$ cat src/rtl/lib_pow2_seq.sv
// Power-of-two decomposer: splits a vector into one-hot beats.
// Beats follow the set bits in LSB- or MSB-first order, capped at MAX_BITS.
module lib_pow2_seq #(
  parameter int LSB_MSB  = 0,
  parameter int WIDTH    = 16,
  parameter int MAX_BITS = WIDTH,
  localparam int IW = $clog2(WIDTH),
  localparam int CW = $clog2(MAX_BITS + 1)
) (
  input  logic             clk,
  input  logic             rst,
  input  logic             in_vld,
  output logic             in_rdy,
  input  logic [WIDTH-1:0] in_vect,
  output logic             out_vld,
  input  logic             out_rdy,
  output logic [WIDTH-1:0] out_onehot,
  output logic [IW-1:0]    out_idx,
  output logic [CW-1:0]    out_cnt,
  output logic             out_last,
  output logic             out_trunc
);

  typedef enum logic {
    IDLE = 1'b0,
    RUN  = 1'b1
  } state_t;

  state_t           state;
  logic [WIDTH-1:0] res;
  logic [CW-1:0]    cnt;

  logic             run;
  logic [WIDTH-1:0] pick;
  logic [IW-1:0]    pick_idx;
  logic [WIDTH-1:0] rem;
  logic             cap;
  logic             out_hs;
  logic             in_hs;

  assign run = (state == RUN);

  // Priority pick: scan from the far end so the preferred bit wins last.
  always_comb begin
    pick     = '0;
    pick_idx = '0;
    for (int i = 0; i < WIDTH; i++) begin
      int j;
      j = (LSB_MSB != 0) ? i : (WIDTH - 1 - i);
      if (res[j]) begin
        pick     = '0;
        pick[j]  = 1'b1;
        pick_idx = IW'(j);
      end
    end
  end

  assign rem = res ^ pick;
  assign cap = (cnt == CW'(MAX_BITS - 1));

  // Beat outputs come straight from registered state; IDLE forces zeros.
  always_comb begin
    out_vld    = run;
    out_onehot = run ? pick : '0;
    out_idx    = run ? pick_idx : '0;
    out_cnt    = run ? cnt : '0;
    out_last   = run & ((rem == '0) | cap);
    out_trunc  = run & ((rem == '0) | cap) & (rem != '0);
  end

  assign out_hs = out_vld & out_rdy;
  assign in_rdy = ~run | (out_hs & out_last);
  assign in_hs  = in_vld & in_rdy;

  // Sequencer: load on accept, peel one bit per beat, leave on last.
  always_ff @(posedge clk or posedge rst) begin
    if (rst) begin
      state <= IDLE;
      res   <= '0;
      cnt   <= '0;
    end else if (in_hs) begin
      state <= RUN;
      res   <= in_vect;
      cnt   <= '0;
    end else if (out_hs) begin
      if (out_last) begin
        state <= IDLE;
        res   <= '0;
        cnt   <= '0;
      end else begin
        res <= rem;
        cnt <= cnt + CW'(1);
      end
    end
  end

endmodule

$ cat config.mk
export PLATFORM = asap7
export DESIGN_NAME = lib_pow2_seq
export DESIGN_NICKNAME = d
export VERILOG_FILES = /design/src/rtl/lib_pow2_seq.sv
export SDC_FILE = /design/constraint.sdc
export NUM_CORES = 1
export LEC_CHECK = 0
export ABC_AREA = 1
export BUFFER_PORTS_ARGS = -buffer_cell BUFx3_ASAP7_75t_R
export CORE_MARGIN = 1
export CORE_UTILIZATION = 42
export CORNER = BC
export CTS_CLUSTER_SIZE = 30
export DETAILED_ROUTE_END_ITERATION = 7
export PLACE_DENSITY = 0.67
export SLEW_MARGIN = 25
export SYNTH_ARGS = -nofsm -noshare
export SYNTH_HDL_FRONTEND = slang
export SYNTH_SLANG_ARGS = --single-unit
$ cat constraint.sdc
# times in ps, capacitances in fF
create_clock -name clk -period 310 [get_ports clk]
set_clock_uncertainty 20 [all_clocks]
set_input_delay 15.5 -clock clk [delete_from_list [all_inputs] [get_ports clk]]
set_output_delay 15.5 -clock clk [all_outputs]
set_load 2 [all_outputs]
Word level (Yosys, flattened, before mapping)

Index checks and enable logic that the tools add are counted.
W data, S select, Z words.

Bits in registers: 22
Input port bits: 20
Output and inout port bits: 29

Add/subtract/negate cells: 1
Equal/unequal tests: 1
Multiplexer cells: 44
Bitwise operators: 9
Reduce and logical (&&, ||, !) cells: 5

Operator list:

| kind                  | count |
|---|---|
| $mux W16              | 20 |
| $mux W4               | 17 |
| $mux W5               | 4 |
| $logic_not A16 Y1     | 1 |
| $reduce_bool A16 Y1   | 1 |
| $xor A16 B16 Y16      | 1 |
| $add A5 B1 Y5 const B | 1 |
| $and A1 B1 Y1         | 5 |
| $eq A5 B4 Y1 const B  | 1 |
| $reduce_bool A2 Y1    | 2 |
| $mux W1               | 3 |
| $or A1 B1 Y1          | 2 |
| $reduce_and A2 Y1     | 1 |
| $not A1 Y1            | 1 |

Logic depth before layout (Yosys ltp)

Gate-level depths: netlist of run 1.

Word-level depth: 25
Depth in mapped cells: 15
Depth with buffers taken out: 12

Worst setup path after synthesis of run 1

Ideal clock, no wire load.

Kind: reg-to-reg
From: register res[2]
To: register res[15]
Library setup time: 15.2 ps
Arrival time: 275.3 ps
Data required time: 274.8 ps
Path slack: -0.4 ps
Stages on the path, launching flop included: 14
Path buffers: 2
Period minus slack after synthesis: 310.4 ps
Cell sequence: DFFASRHQNx1 NAND2x2 NOR2x2 INVx4 NOR2x2 AOI21x1 NOR2x1 NAND2x1 OAI21x1 BUFx6f AOI21x1 BUFx6f NOR3x1 OAI21x1

Cells in the longest elaborated chain, start to end: 11

Ends and longest elaborated chain:

| element                                               | line | source |
|---|---|---|
| start: declaration                                    | 30   | `logic [WIDTH-1:0] res;` |
| start signal: assignment                              | 83   | `res <= in_vect;` |
| start signal: assignment                              | 91   | `res <= rem;` |
| $mux W16 (3 in a row)                                 | 50   | `if (res[j]) begin` |
| $xor A16 B16 Y16 (*)                                  | 58   | `assign rem = res ^ pick;` |
| $logic_not A16 Y1                                     | 67   | `out_last = run & ((rem == '0) \| cap);` |
| $or A1 B1 Y1                                          | 67   |  |
| $and A1 B1 Y1                                         | 67   |  |
| $and A1 B1 Y1                                         | 72   | `assign in_rdy = ~run \| (out_hs & out_last);` |
| $or A1 B1 Y1                                          | 72   |  |
| $and A1 B1 Y1                                         | 73   | `assign in_hs = in_vld & in_rdy;` |
| $mux W16 / $reduce_bool A2 Y1 (equally long branches) | -    |  |

Every way passes the cells marked *; elsewhere a longest branch is shown, timed or not. The select of a mux whose other input is x is not followed.
A chain may end at the register's enable or synchronous reset.

Worst setup path after layout of run 1

From: register res[1]
To: output in_rdy

Cells in the longest elaborated chain, start to end: 8

Ends and longest elaborated chain:

| element               | line | source |
|---|---|---|
| $mux W16 (2 in a row) | 50   |  |
| $xor A16 B16 Y16 (*)  | 58   |  |
| $logic_not A16 Y1 (*) | 67   |  |
| $or A1 B1 Y1 (*)      | 67   |  |
| $and A1 B1 Y1 (*)     | 67   |  |
| $and A1 B1 Y1 (*)     | 72   |  |
| $or A1 B1 Y1 (*)      | 72   |  |
| end: declaration      | 13   | `output logic in_rdy,` |

Every way passes the cells marked *; elsewhere a longest branch is shown, timed or not.

==> results of run 1 <==
-- cell type report --
type	count	area [µm²]	area share [%]
tie cells	22	0.962	2.06
inverters	40	1.84	3.93
repair buffers	138	11.5	24.6
well taps	64	1.87	3.99
clock inverters	1	0.0729	0.156
clock buffers	3	0.219	0.467
multi-input cells	195	22.0	46.9
flip-flops and latches	22	8.34	17.8
-- worst paths after layout --
| check | slack (ps) | end | cells past startpoint | start |
|---|---|---|---|---|
| worst max register to register | 8 | res[12] | 13 | res[1] |
| worst min-delay path | 0.4 | res[2] | 3 | rst |
| worst min register to register | 41 | cnt[0] | 2 | cnt[0] |
| min in group clk | 1 | out_vld | 6 | out_rdy |
| max in group asynchronous | 246 | res[13] | 3 | rst |
| worst max-delay path | 5 | in_rdy | 12 | res[1] |
-- through the flow --
| stage | setup TNS (ps) | cells | total power, mW | setup slack [ps] | utilization, % |
|---|---|---|---|---|---|
| after floorplan | 0 | 293 | 1.05 | 1.17 | - |
| after global placement | 0 | 408 | 1.27 | 18.5 | 53.1 |
| after detailed placement | 0 | 408 | 1.28 | 14.1 | 53.1 |
| after CTS | 0 | 473 | 1.40 | 1.24 | 59.5 |
| after global routing | -5.82 | 485 | 1.54 | -2.72 | 61.1 |
| final | 0 | 485 | 1.48 | 5.44 | 61.1 |
-- metal layers --
metal | share of wire [%] | vias to the layer above
M1 | - | 1175
M2 | 39 | 1597
M3 | 49 | 179
M4 | 7.9 | 32
M5 | 3.8 | 0
M6 | 0 | 0
M7 | 0 | -
-- report_power, final --
part / leakage (nW) / switching, mW / total, mW / internal, mW
Clock: 0.179 / 0.0376 / 0.0529 / 0.0152
Sequential: 2.38 / 0.0476 / 0.196 / 0.149
Combinational: 24.1 / 0.702 / 1.24 / 0.534
-- layout by cell type (no fill, tap or decap), types with 12 or more instances in the layout --
cell type	n
BUFx2	56
INVx1	38
AOI21x1	31
NOR3x1	19
DFFASRHQNx1	22
BUFx3	81
TIEHIx1	22
NOR2x1	21
AND3x1	12
NAND2x1	33
OAI21x1	37
-- worst reg2reg max path, stage delays in order (launching register included) --
cell and delay [ps]:
DFFASRHQNx1 56, NAND2x2 24, BUFx3 19, BUFx3 12, NOR3x1 12, AOI21x1 16, NOR3x1 14, NAND2x1 15
OAI21x1 14, AOI21x1 16, BUFx3 30, NOR3x1 15, BUFx2 18, OAI21x1 9
-- logic make-up (layout without fill, tap and decap cells) --
family / after synthesis / in the layout / share of synthesized area, %
xor gates and xnor gates: 3 / 3 / 1.44
other: 1 / 22 / 0.131
and+or+nand+nor: 111 / 111 / 36.4
DFF: 22 / 22 / 25.0
buffers and inverters: 54 / 182 / 9.22
AOI/OAI and AO/OA: 81 / 81 / 27.8
-- state kept, by name, indices dropped and copies added (netlist names) --
| register | flops |
|---|---|
| cnt | 5 |
| out_vld | 1 |
| res | 16 |
-- repair_timing --
| action | in CTS | in global routing |
|---|---|---|
| pin swaps | 2 | 12 |
| setup endpoints to repair | 2 | 16 |
| setup buffers | 8 | 12 |
| resized for setup | 2 | 5 |
| gates cloned | 0 | 0 |
| hold buffers | 53 | 0 |
| endpoints found under the hold margin | 44 | 0 |
==> results.ini, run 1 <==
[routing]
antenna_left = 0
dr_wl_m3_um = 386
wirelength_m2_um = 302
num_vias = 2983
wl_per_cell_um = 1.61
wl_m4_um = 62
drt-total-wl_um = 782
drt_iter0_markers = 50
first_pass_iters = 2
route.detailed.drc = 0
drt-vias-per-instance = 6.15

[grt]
grt_pass1_wl_mm = 1.29
grt_start_max_net_pins = 31
busiest_layer = M2
globalRoutem4Util_pct = 1.67
grt_use_m3_pct = 16.6
grt_pass1_vias = 2868
grtUsagem2_pct = 18.5
grt.overflow.total = 0
grt_usage_pct = 8.12

[worst_setup_path]
cp_top_family = simple AND/OR/NAND/NOR gates
worstPathMaxFanout = 5
crit_required_ps = 275
critical-path-max-stage-delay_ps = 56
critPathKind = reg -> out
arrival_ps = 269
critPathBufInv = 5
path_cells = NAND2x2 > BUFx3 > BUFx3 > NOR3x1 > AOI21x1 > NOR3x1 > NAND2x1 > OAI21x1 > AOI21x1 > BUFx6f > INVx4 > BUFx6f
critPathLaunchType = flop
slowest_stage = DFFASRHQNx1
endpoint_kind = output pin

[die]
start_util_pct = 43.6
core_um2 = 76.5
die_w_um = 10.9
rows = 32
dieArea_um2 = 119
die_h_um = 10.9
io-pin-count = 49

[power]
power_density_mw_per_mm2 = 31700
peakVddDrop_mv = 7.19
p_leak_nw = 26.6

[cells_and_area]
final_area_um2 = 46.8
fillerInstances = 436
drive_gt1_share_pct = 40.1
areaGrowthSynthToFinish_pct = 40.3
diodes = 0
finalNetCount = 442

[logic_synthesis]
netlist_top_cells_area = DFFASRHQNx1 (25%), OAI21x1 (13%), AOI21x1 (11%)
yosysTopAreaCell = DFFASRHQNx1
yosysMostFrequentCell = INVx1
ys_seq_area_share_pct = 25.0
syn_area_per_cell_um2 = 0.123
synthTopCellsByCount = INVx1 (38), OAI21x1 (37), NAND2x1 (33), AOI21x1 (31)
yosys_warnings = 1
yosysTopAreaCellShare_pct = 25.0
synthDistinctLibCells = 30
synthArstFlopShare_pct = 100
yosys_most_used_dff = DFFASRHQNx1
syn-instance-count = 272
synthesis.area_um2 = 33.4
yosys_register_bits = 22

[timing]
layout_min_cycle_time_ps = 305
fin_crit_sh_pct = 98.2
holdWs_ps = 0.366
maxSlewHeadroom_pct = 55.0
finalMaxSlewViolations = 0
tightest_slew_ps = 144
setup_viol = 0
max_freq_ghz = 3.28
rsz0062_at_grt = yes
final-hold-violation-count = 0

[cts]
cts_buffers = 3
htree_levels = 1
cts-root-buf = BUFx2
clk_latency_ps = 37
numClockSinks = 22
clk_path_buf_depth = 2
cts.clk_slew.worst_paths_ps = 31
cts_tree = done

[status]
outcome = complete, no violations

[placed_design]
placed_cell_area_um2 = 40.6
port_buffers = 48
dpl.hpwl_um = 567
gp_congestion = 0.554

[run]
cap_violations = 0

[worst_hold_path]
hp-class = in -> async

No activity file was read; power rests on OpenSTA's default activity.
==> run 2: changes to the inputs <==
- BUFFER_PORTS_ARGS: -buffer_cell BUFx3_ASAP7_75t_R -> -buffer_cell BUFx4_ASAP7_75t_R
==> run 2 against run 1 <==
Compared with the run above:
- combinational power about the same
- setup slack better by 4.6 ps
- non-clock buffer count down 21
- core utilization down 1.1 points
- global-route usage down 0.32 points
- sequential share of layout area up 0.32 points
- register-to-register slack better by 5 ps
- clock power down 13%
- critical path type unchanged
- largest power group unchanged
==> results.ini, run 2 (synthesized netlist as in run 1, its figures left out) <==
[worst_setup_path]
worstPathMaxFanout = 7  ; +2
critPathLaunchType = flop
endpoint_kind = output pin
endpoint = out_trunc
crit_required_ps = 275  ; about the same
reg2regPathDepth = 12  ; -1
worst_r2r_startpoint = res[1]
critPathKind = reg -> out
r2r_end = res[7]
r2r_slack_ps = 13  ; +5 ps
critical_path.startpoint = res[1]
arrival_ps = 265  ; -5 ps

[timing]
finalMaxSlewViolations = 0  ; unchanged
tns_ps = 0  ; unchanged
holdWs_ps = 1.13  ; +0.764 ps
fin_crit_sh_pct = 96.8  ; -1.5 points
setup_viol = 0  ; unchanged
max_freq_ghz = 3.33  ; +1.5%
final-hold-violation-count = 0  ; unchanged
maxSlewHeadroom_pct = 55.4  ; +0.37 points
rsz0062_at_grt = yes
layout_min_cycle_time_ps = 300  ; -4.55 ps
tightest_slew_ps = 143  ; -1.20 ps

[routing]
wl_per_cell_um = 1.65  ; +2.1%
drt-total-wl_um = 762  ; -2.6%
drt_iter0_markers = 55  ; +10%
dr_wl_m3_um = 365  ; -5.4%
antenna_left = 0  ; unchanged
wl_m4_um = 58  ; -6.5%
route.detailed.drc = 0  ; unchanged
first_pass_iters = 3  ; +1
top_layer_used = M5
wirelength_m2_um = 311  ; +3.0%
drt-vias-per-instance = 6.21  ; +0.89%
num_vias = 2873  ; -3.7%

[die]
die_h_um = 10.9  ; unchanged
io-pin-count = 49  ; unchanged
dieArea_um2 = 119  ; unchanged
core_um2 = 76.5  ; unchanged
die_w_um = 10.9  ; unchanged
start_util_pct = 43.6  ; unchanged
rows = 32  ; unchanged

[cells_and_area]
finalNetCount = 421  ; -4.8%
areaGrowthSynthToFinish_pct = 37.8
mostFrequentLayoutCells = BUFx4 (46), BUFx2 (39), OAI21x1 (37)
seq_area_um2 = 8.34  ; unchanged
largest_register_ffs = 16  ; unchanged
fillerInstances = 447  ; +2.5%
diodes = 0  ; unchanged
top_register = res
multi_input_area_um2 = 22.0  ; unchanged
final_common_cell = BUFx4
drive_gt1_share_pct = 37.3  ; -2.8 points

[cts]
cts.clk_slew.worst_paths_ps = 29  ; -2 ps
clk_path_buf_depth = 2  ; unchanged
cts_tree = done
cts-root-buf = BUFx2
clk_latency_ps = 36  ; about the same
numClockSinks = 22  ; unchanged
cts_buffers = 3  ; unchanged
htree_levels = 1  ; unchanged

[grt]
grt_usage_pct = 7.79  ; -0.32 points
grt_pass1_wl_mm = 1.22  ; -5.1%
grt_start_max_net_pins = 31  ; unchanged
grt.overflow.total = 0  ; unchanged
grt_pass1_vias = 2613  ; -8.9%

[worst_hold_path]
hp-class = in -> reg

[placed_design]
port_buffers = 48  ; unchanged
gp_congestion = 0.569  ; +2.8%
dpl.hpwl_um = 575  ; +1.5%

[run]
cap_violations = 0  ; unchanged

[power]
pwr-share-clk_pct = 3.2  ; -0.4 points
p_sw_uw = 773  ; -1.8%
p_total_mw = 1.46  ; -1.9%
power_frac_comb_pct = 83.3  ; about the same
p_leak_nw = 25.8  ; -3.1%
swShare_pct = 53.1  ; +0.065 points
p_int_uw = 683  ; -2.0%
power_density_mw_per_mm2 = 31700  ; -0.16%
peakVddDrop_mv = 8.15  ; +13%
seqPwrFrac_pct = 13.5  ; +0.3 points

[status]
outcome = complete, no violations

## run 2: cell count changes in the layout (fill, tap and decap cells not counted)
cell,change
BUFx2,-17
BUFx3,-53
BUFx4,+46
BUFx4f,+1
BUFx6f,+2
INVx1,-2
INVx2,+2
INVx3,-1
NAND2x1,-1
NAND2x2,+1
NOR2x1,+1
NOR2x2,-1
## run 2: repair_timing
action | CTS | global route
endpoints found under the hold margin | 44 | 0
setup buffers | 7 | 10
pin swaps | 3 | 13
gates resized for setup | 2 | 11
endpoints found under the setup margin | 2 | 2
hold buffers | 36 | 0
gates cloned | 0 | 0
## run 2: power groups by stage
| stage | registers [mW] | clock network (mW) | logic (mW) |
|---|---|---|---|
| global placement | 0.201 | 0 | 1.09 |
| CTS | 0.196 | 0.0465 | 1.15 |
| detailed placement | 0.201 | 0 | 1.09 |
| global route | 0.200 | 0.0491 | 1.26 |
| finish | 0.197 | 0.0460 | 1.21 |
| floorplan | 0.199 | 0 | 0.855 |
## run 2: area by class of cell
type | count | share of cell area [%]
well taps | 64 | 4.06
repair buffers | 117 | 23.4
clock buffers | 3 | 0.476
flip-flops and latches | 22 | 18.1
inverters | 40 | 4.06
multi-input cells | 195 | 47.8
tie cells | 22 | 2.09
## run 2: worst max-delay path, cell delays in order, from the launching register on
cell         delay (ps)
DFFASRHQNx1          55
NAND2x2              22
NOR2x2               21
BUFx3                20
AOI21x1              13
NOR3x1               16
NAND2x1              16
OAI21x1              15
AND2x2               21
OA21x2               14
BUFx6f               12
## run 2: routing by layer
| metal | vias up | track usage, % |
|---|---|---|
| M1 | 1132 | - |
| M2 | 1552 | 19.3 |
| M3 | 159 | 14.7 |
| M4 | 30 | 1.57 |
| M5 | 0 | 2.33 |
| M6 | 0 | 0 |
| M7 | - | 0 |
## run 2: worst min path at each step
stage / end / depth (start not counted) / slack (ps) / from
after floorplan: res[0] / 1 / -3 / in_vect[0]
after global placement: res[0] / 2 / 16 / in_vect[0]
after detailed placement: res[0] / 2 / 16 / in_vect[0]
after CTS: res[1] / 5 / 2 / in_vect[1]
after global routing: res[11] / 5 / 0.5 / in_vect[11]
final: res[13] / 5 / 1 / in_vect[13]
## run 2: metrics by stage
stage	utilization, %	std cells	instance area, µm²	setup slack, ps
global placement	54.0	407	41.3	18.1
finish	60.1	463	46.0	10.0
global route	60.1	463	46.0	-2.30
floorplan	-	293	34.3	1.17
CTS	58.6	453	44.8	4.55
detailed placement	54.0	407	41.3	13.6
==> run 3: changes to the inputs <==
- ABC_AREA: 1 -> 0
- PLACE_DENSITY: 0.67 -> 0.69
==> run 3 against run 2 <==
Compared with the run above:
- clock power is 13% higher
- highest routed layer unchanged
- largest power group unchanged
- final cell count shrank 14%
- sequential cell count unchanged
- global-route usage rose by 0.20 points
- routed wire length down 18%
==> results.ini, run 3 <==
[cts]
cts-root-buf = BUFx2
numClockSinks = 22  ; unchanged
htree_levels = 1  ; unchanged
cts_tree = done
clk_latency_ps = 37  ; about the same
clk_path_buf_depth = 2  ; unchanged
cts.clk_slew.worst_paths_ps = 32  ; +3 ps
cts_buffers = 3  ; unchanged

[logic_synthesis]
yosysTopAreaCell = DFFASRHQNx1
yosysTopAreaCellShare_pct = 33.0  ; +8.0 points
yosys_warnings = 1  ; unchanged
syn-instance-count = 204  ; -25%
synthTopCellsByCount = INVx1 (30), DFFASRHQNx1 (22), AO21x1 (20), AND3x1 (19), NAND2x1 (16)
synthArstFlopShare_pct = 100  ; unchanged
ys_seq_area_share_pct = 33.0  ; +8.0 points
synthDistinctLibCells = 31  ; +3.3%
yosys_most_used_dff = DFFASRHQNx1
syn_area_per_cell_um2 = 0.124  ; +1.1%
synthesis.area_um2 = 25.3  ; -24%
netlist_top_cells_area = DFFASRHQNx1 (33%), AO21x1 (6.9%), AND3x1 (6.6%)
yosysMostFrequentCell = INVx1
yosys_register_bits = 22  ; unchanged

[cells_and_area]
top_register = res
drive_gt1_share_pct = 52.6  ; +15 points
diodes = 0  ; unchanged
finalNetCount = 363  ; -14%
fillerInstances = 370  ; -17%
areaGrowthSynthToFinish_pct = 49.4
mostFrequentLayoutCells = BUFx2 (55), BUFx4 (47), INVx1 (29)
largest_register_ffs = 16  ; unchanged
final_common_cell = BUFx2

[routing]
wirelength_m2_um = 229  ; -26%
drt_iter0_markers = 25  ; -55%
drt-total-wl_um = 628  ; -18%
wl_per_cell_um = 1.58  ; -4.1%
drt-vias-per-instance = 6.20  ; about the same
wl_m4_um = 51  ; -12%
dr_wl_m3_um = 318  ; -13%
antenna_left = 0  ; unchanged
first_pass_iters = 4  ; +1
route.detailed.drc = 0  ; unchanged
num_vias = 2469  ; -14%

[worst_setup_path]
critPathKind = reg -> reg
critPathBufInv = 3  ; +1
critical-path-max-stage-delay_ps = 49  ; -6 ps
cp_common_cell = BUFx3
worstPathMaxFanout = 11  ; +4
path_cells = BUFx3 > MAJx2 > AO21x1 > OA21x2 > OA211x2 > AO21x2 > BUFx3 > AOI21x1 > OR2x2 > AO32x1 > BUFx2
endpoint_kind = flop
crit_required_ps = 318  ; +44 ps
slowest_stage = DFFASRHQNx1
cp_num_cells = 11  ; +1
cp_top_family = compound AO/OA/AOI/OAI gates
arrival_ps = 312  ; +47 ps
critPathLaunchType = flop
reg2regPathDepth = 11  ; -1

[die]
core_um2 = 58.4  ; -24%
dieArea_um2 = 95.3  ; -20%
start_util_pct = 43.3  ; -0.27 points
io-pin-count = 49  ; unchanged
rows = 28  ; -13%
die_w_um = 9.76  ; -11%
die_h_um = 9.76  ; -11%

[timing]
maxSlewHeadroom_pct = 55.8  ; +0.43 points
tns_ps = 0  ; unchanged
holdWs_ps = 1.36  ; +0.227 ps
finalMaxSlewViolations = 0  ; unchanged
layout_min_cycle_time_ps = 303  ; +3.42 ps
max_freq_ghz = 3.30  ; -1.1%
setup_viol = 0  ; unchanged
fin_crit_sh_pct = 97.9  ; +1.1 points
rsz0062_at_grt = no
final-hold-violation-count = 0  ; unchanged
tightest_slew_ps = 141  ; -1.39 ps

[run]
cap_violations = 0  ; unchanged

[status]
outcome = complete, no violations

[grt]
grt.overflow.total = 0  ; unchanged
grt_pass1_vias = 2237  ; -14%
grt_start_max_net_pins = 23  ; -26%
grt_usage_pct = 8.00  ; +0.20 points
grt_pass1_wl_mm = 1.01  ; -17%

[power]
power_density_mw_per_mm2 = 37300  ; +18%
peakVddDrop_mv = 7.14  ; -12%
p_leak_nw = 22.5  ; -13%

[worst_hold_path]
hp-class = in -> reg
whs_path_depth = 4  ; -1

[placed_design]
port_buffers = 48  ; unchanged
dpl.hpwl_um = 465  ; -19%
gp_congestion = 0.541  ; -4.9%

## run 3: routing by layer
metal  part of all wire (%)  track usage [%]  up-vias
M1                        -                -      965
M2                       36             17.5     1302
M3                       51             16.9      167
M4                      8.1             1.43       35
M5                      4.5             2.95        0
M6                        0                0        0
M7                        0                0        -
## run 3: where the power goes
part	internal (mW)	total, mW	leakage, nW	switching [mW]
Combinational	0.645	1.16	20.0	0.511
Clock	0.0152	0.0519	0.179	0.0367
Sequential	0.158	0.202	2.40	0.0444
## run 3: worst register-to-register path: stages, from the launching register on
cell	delay, ps
DFFASRHQNx1	49
BUFx3	22
MAJx2	23
AO21x1	15
OA21x2	13
OA211x2	29
AO21x2	23
BUFx3	14
AOI21x1	27
OR2x2	28
AO32x1	20
BUFx2	13
## run 3: what timing repair did
item                                   4_1_cts  5_1_grt
hold buffers                                52        0
endpoints found under the hold margin       39        0
gates resized for setup                      1        6
setup endpoints to repair                    3        1
setup buffers                               11        1
pin swaps                                    3        4
## run 3: cell families after synthesis
kind of cell | share of synthesized area, %
flops | 33.0
compound gates | 25.0
fa+ha+maj | 1.56
buf+inv | 11.4
simple gates | 28.2
other cells | 0.173
xor+xnor | 0.634
## run 3: path summary, 6_finish.rpt
kind,endpoint,startpoint,slack [ps]
max,res[15],res[2],7
min in group asynchronous,res[1],rst,5
min,out_vld,out_rdy,1
max in group asynchronous,res[11],rst,239
max reg2reg,res[15],res[2],7
min reg2reg,cnt[1],cnt[1],36
## run 3: metrics by stage
stage	std cells	worst slack (ps)	instance area [µm²]	power, mW	util (%)
5_1_grt	398	1.93	37.8	1.46	64.7
4_1_cts	397	2.02	37.6	1.39	64.4
2_1_floorplan	225	12.1	26.2	1.01	-
6_report	398	6.58	37.8	1.41	64.7
3_5_place_dp	330	17.5	32.5	1.21	55.6
3_3_place_gp	330	20.6	32.5	1.21	55.6
## run 3: final cells by class
type                            count  area, µm²  share of cell area (%)
Multi-Input combinational cell    137       14.1                    37.2
Timing Repair Buffer              127       11.2                    29.6
Sequential cell                    22       8.34                    22.1
Tap cell                           56       1.63                    4.32
Inverter                           30       1.33                    3.51
Tie cell                           22      0.962                    2.55
Clock buffer                        3      0.219                   0.579
Clock inverter                      1     0.0729                   0.193
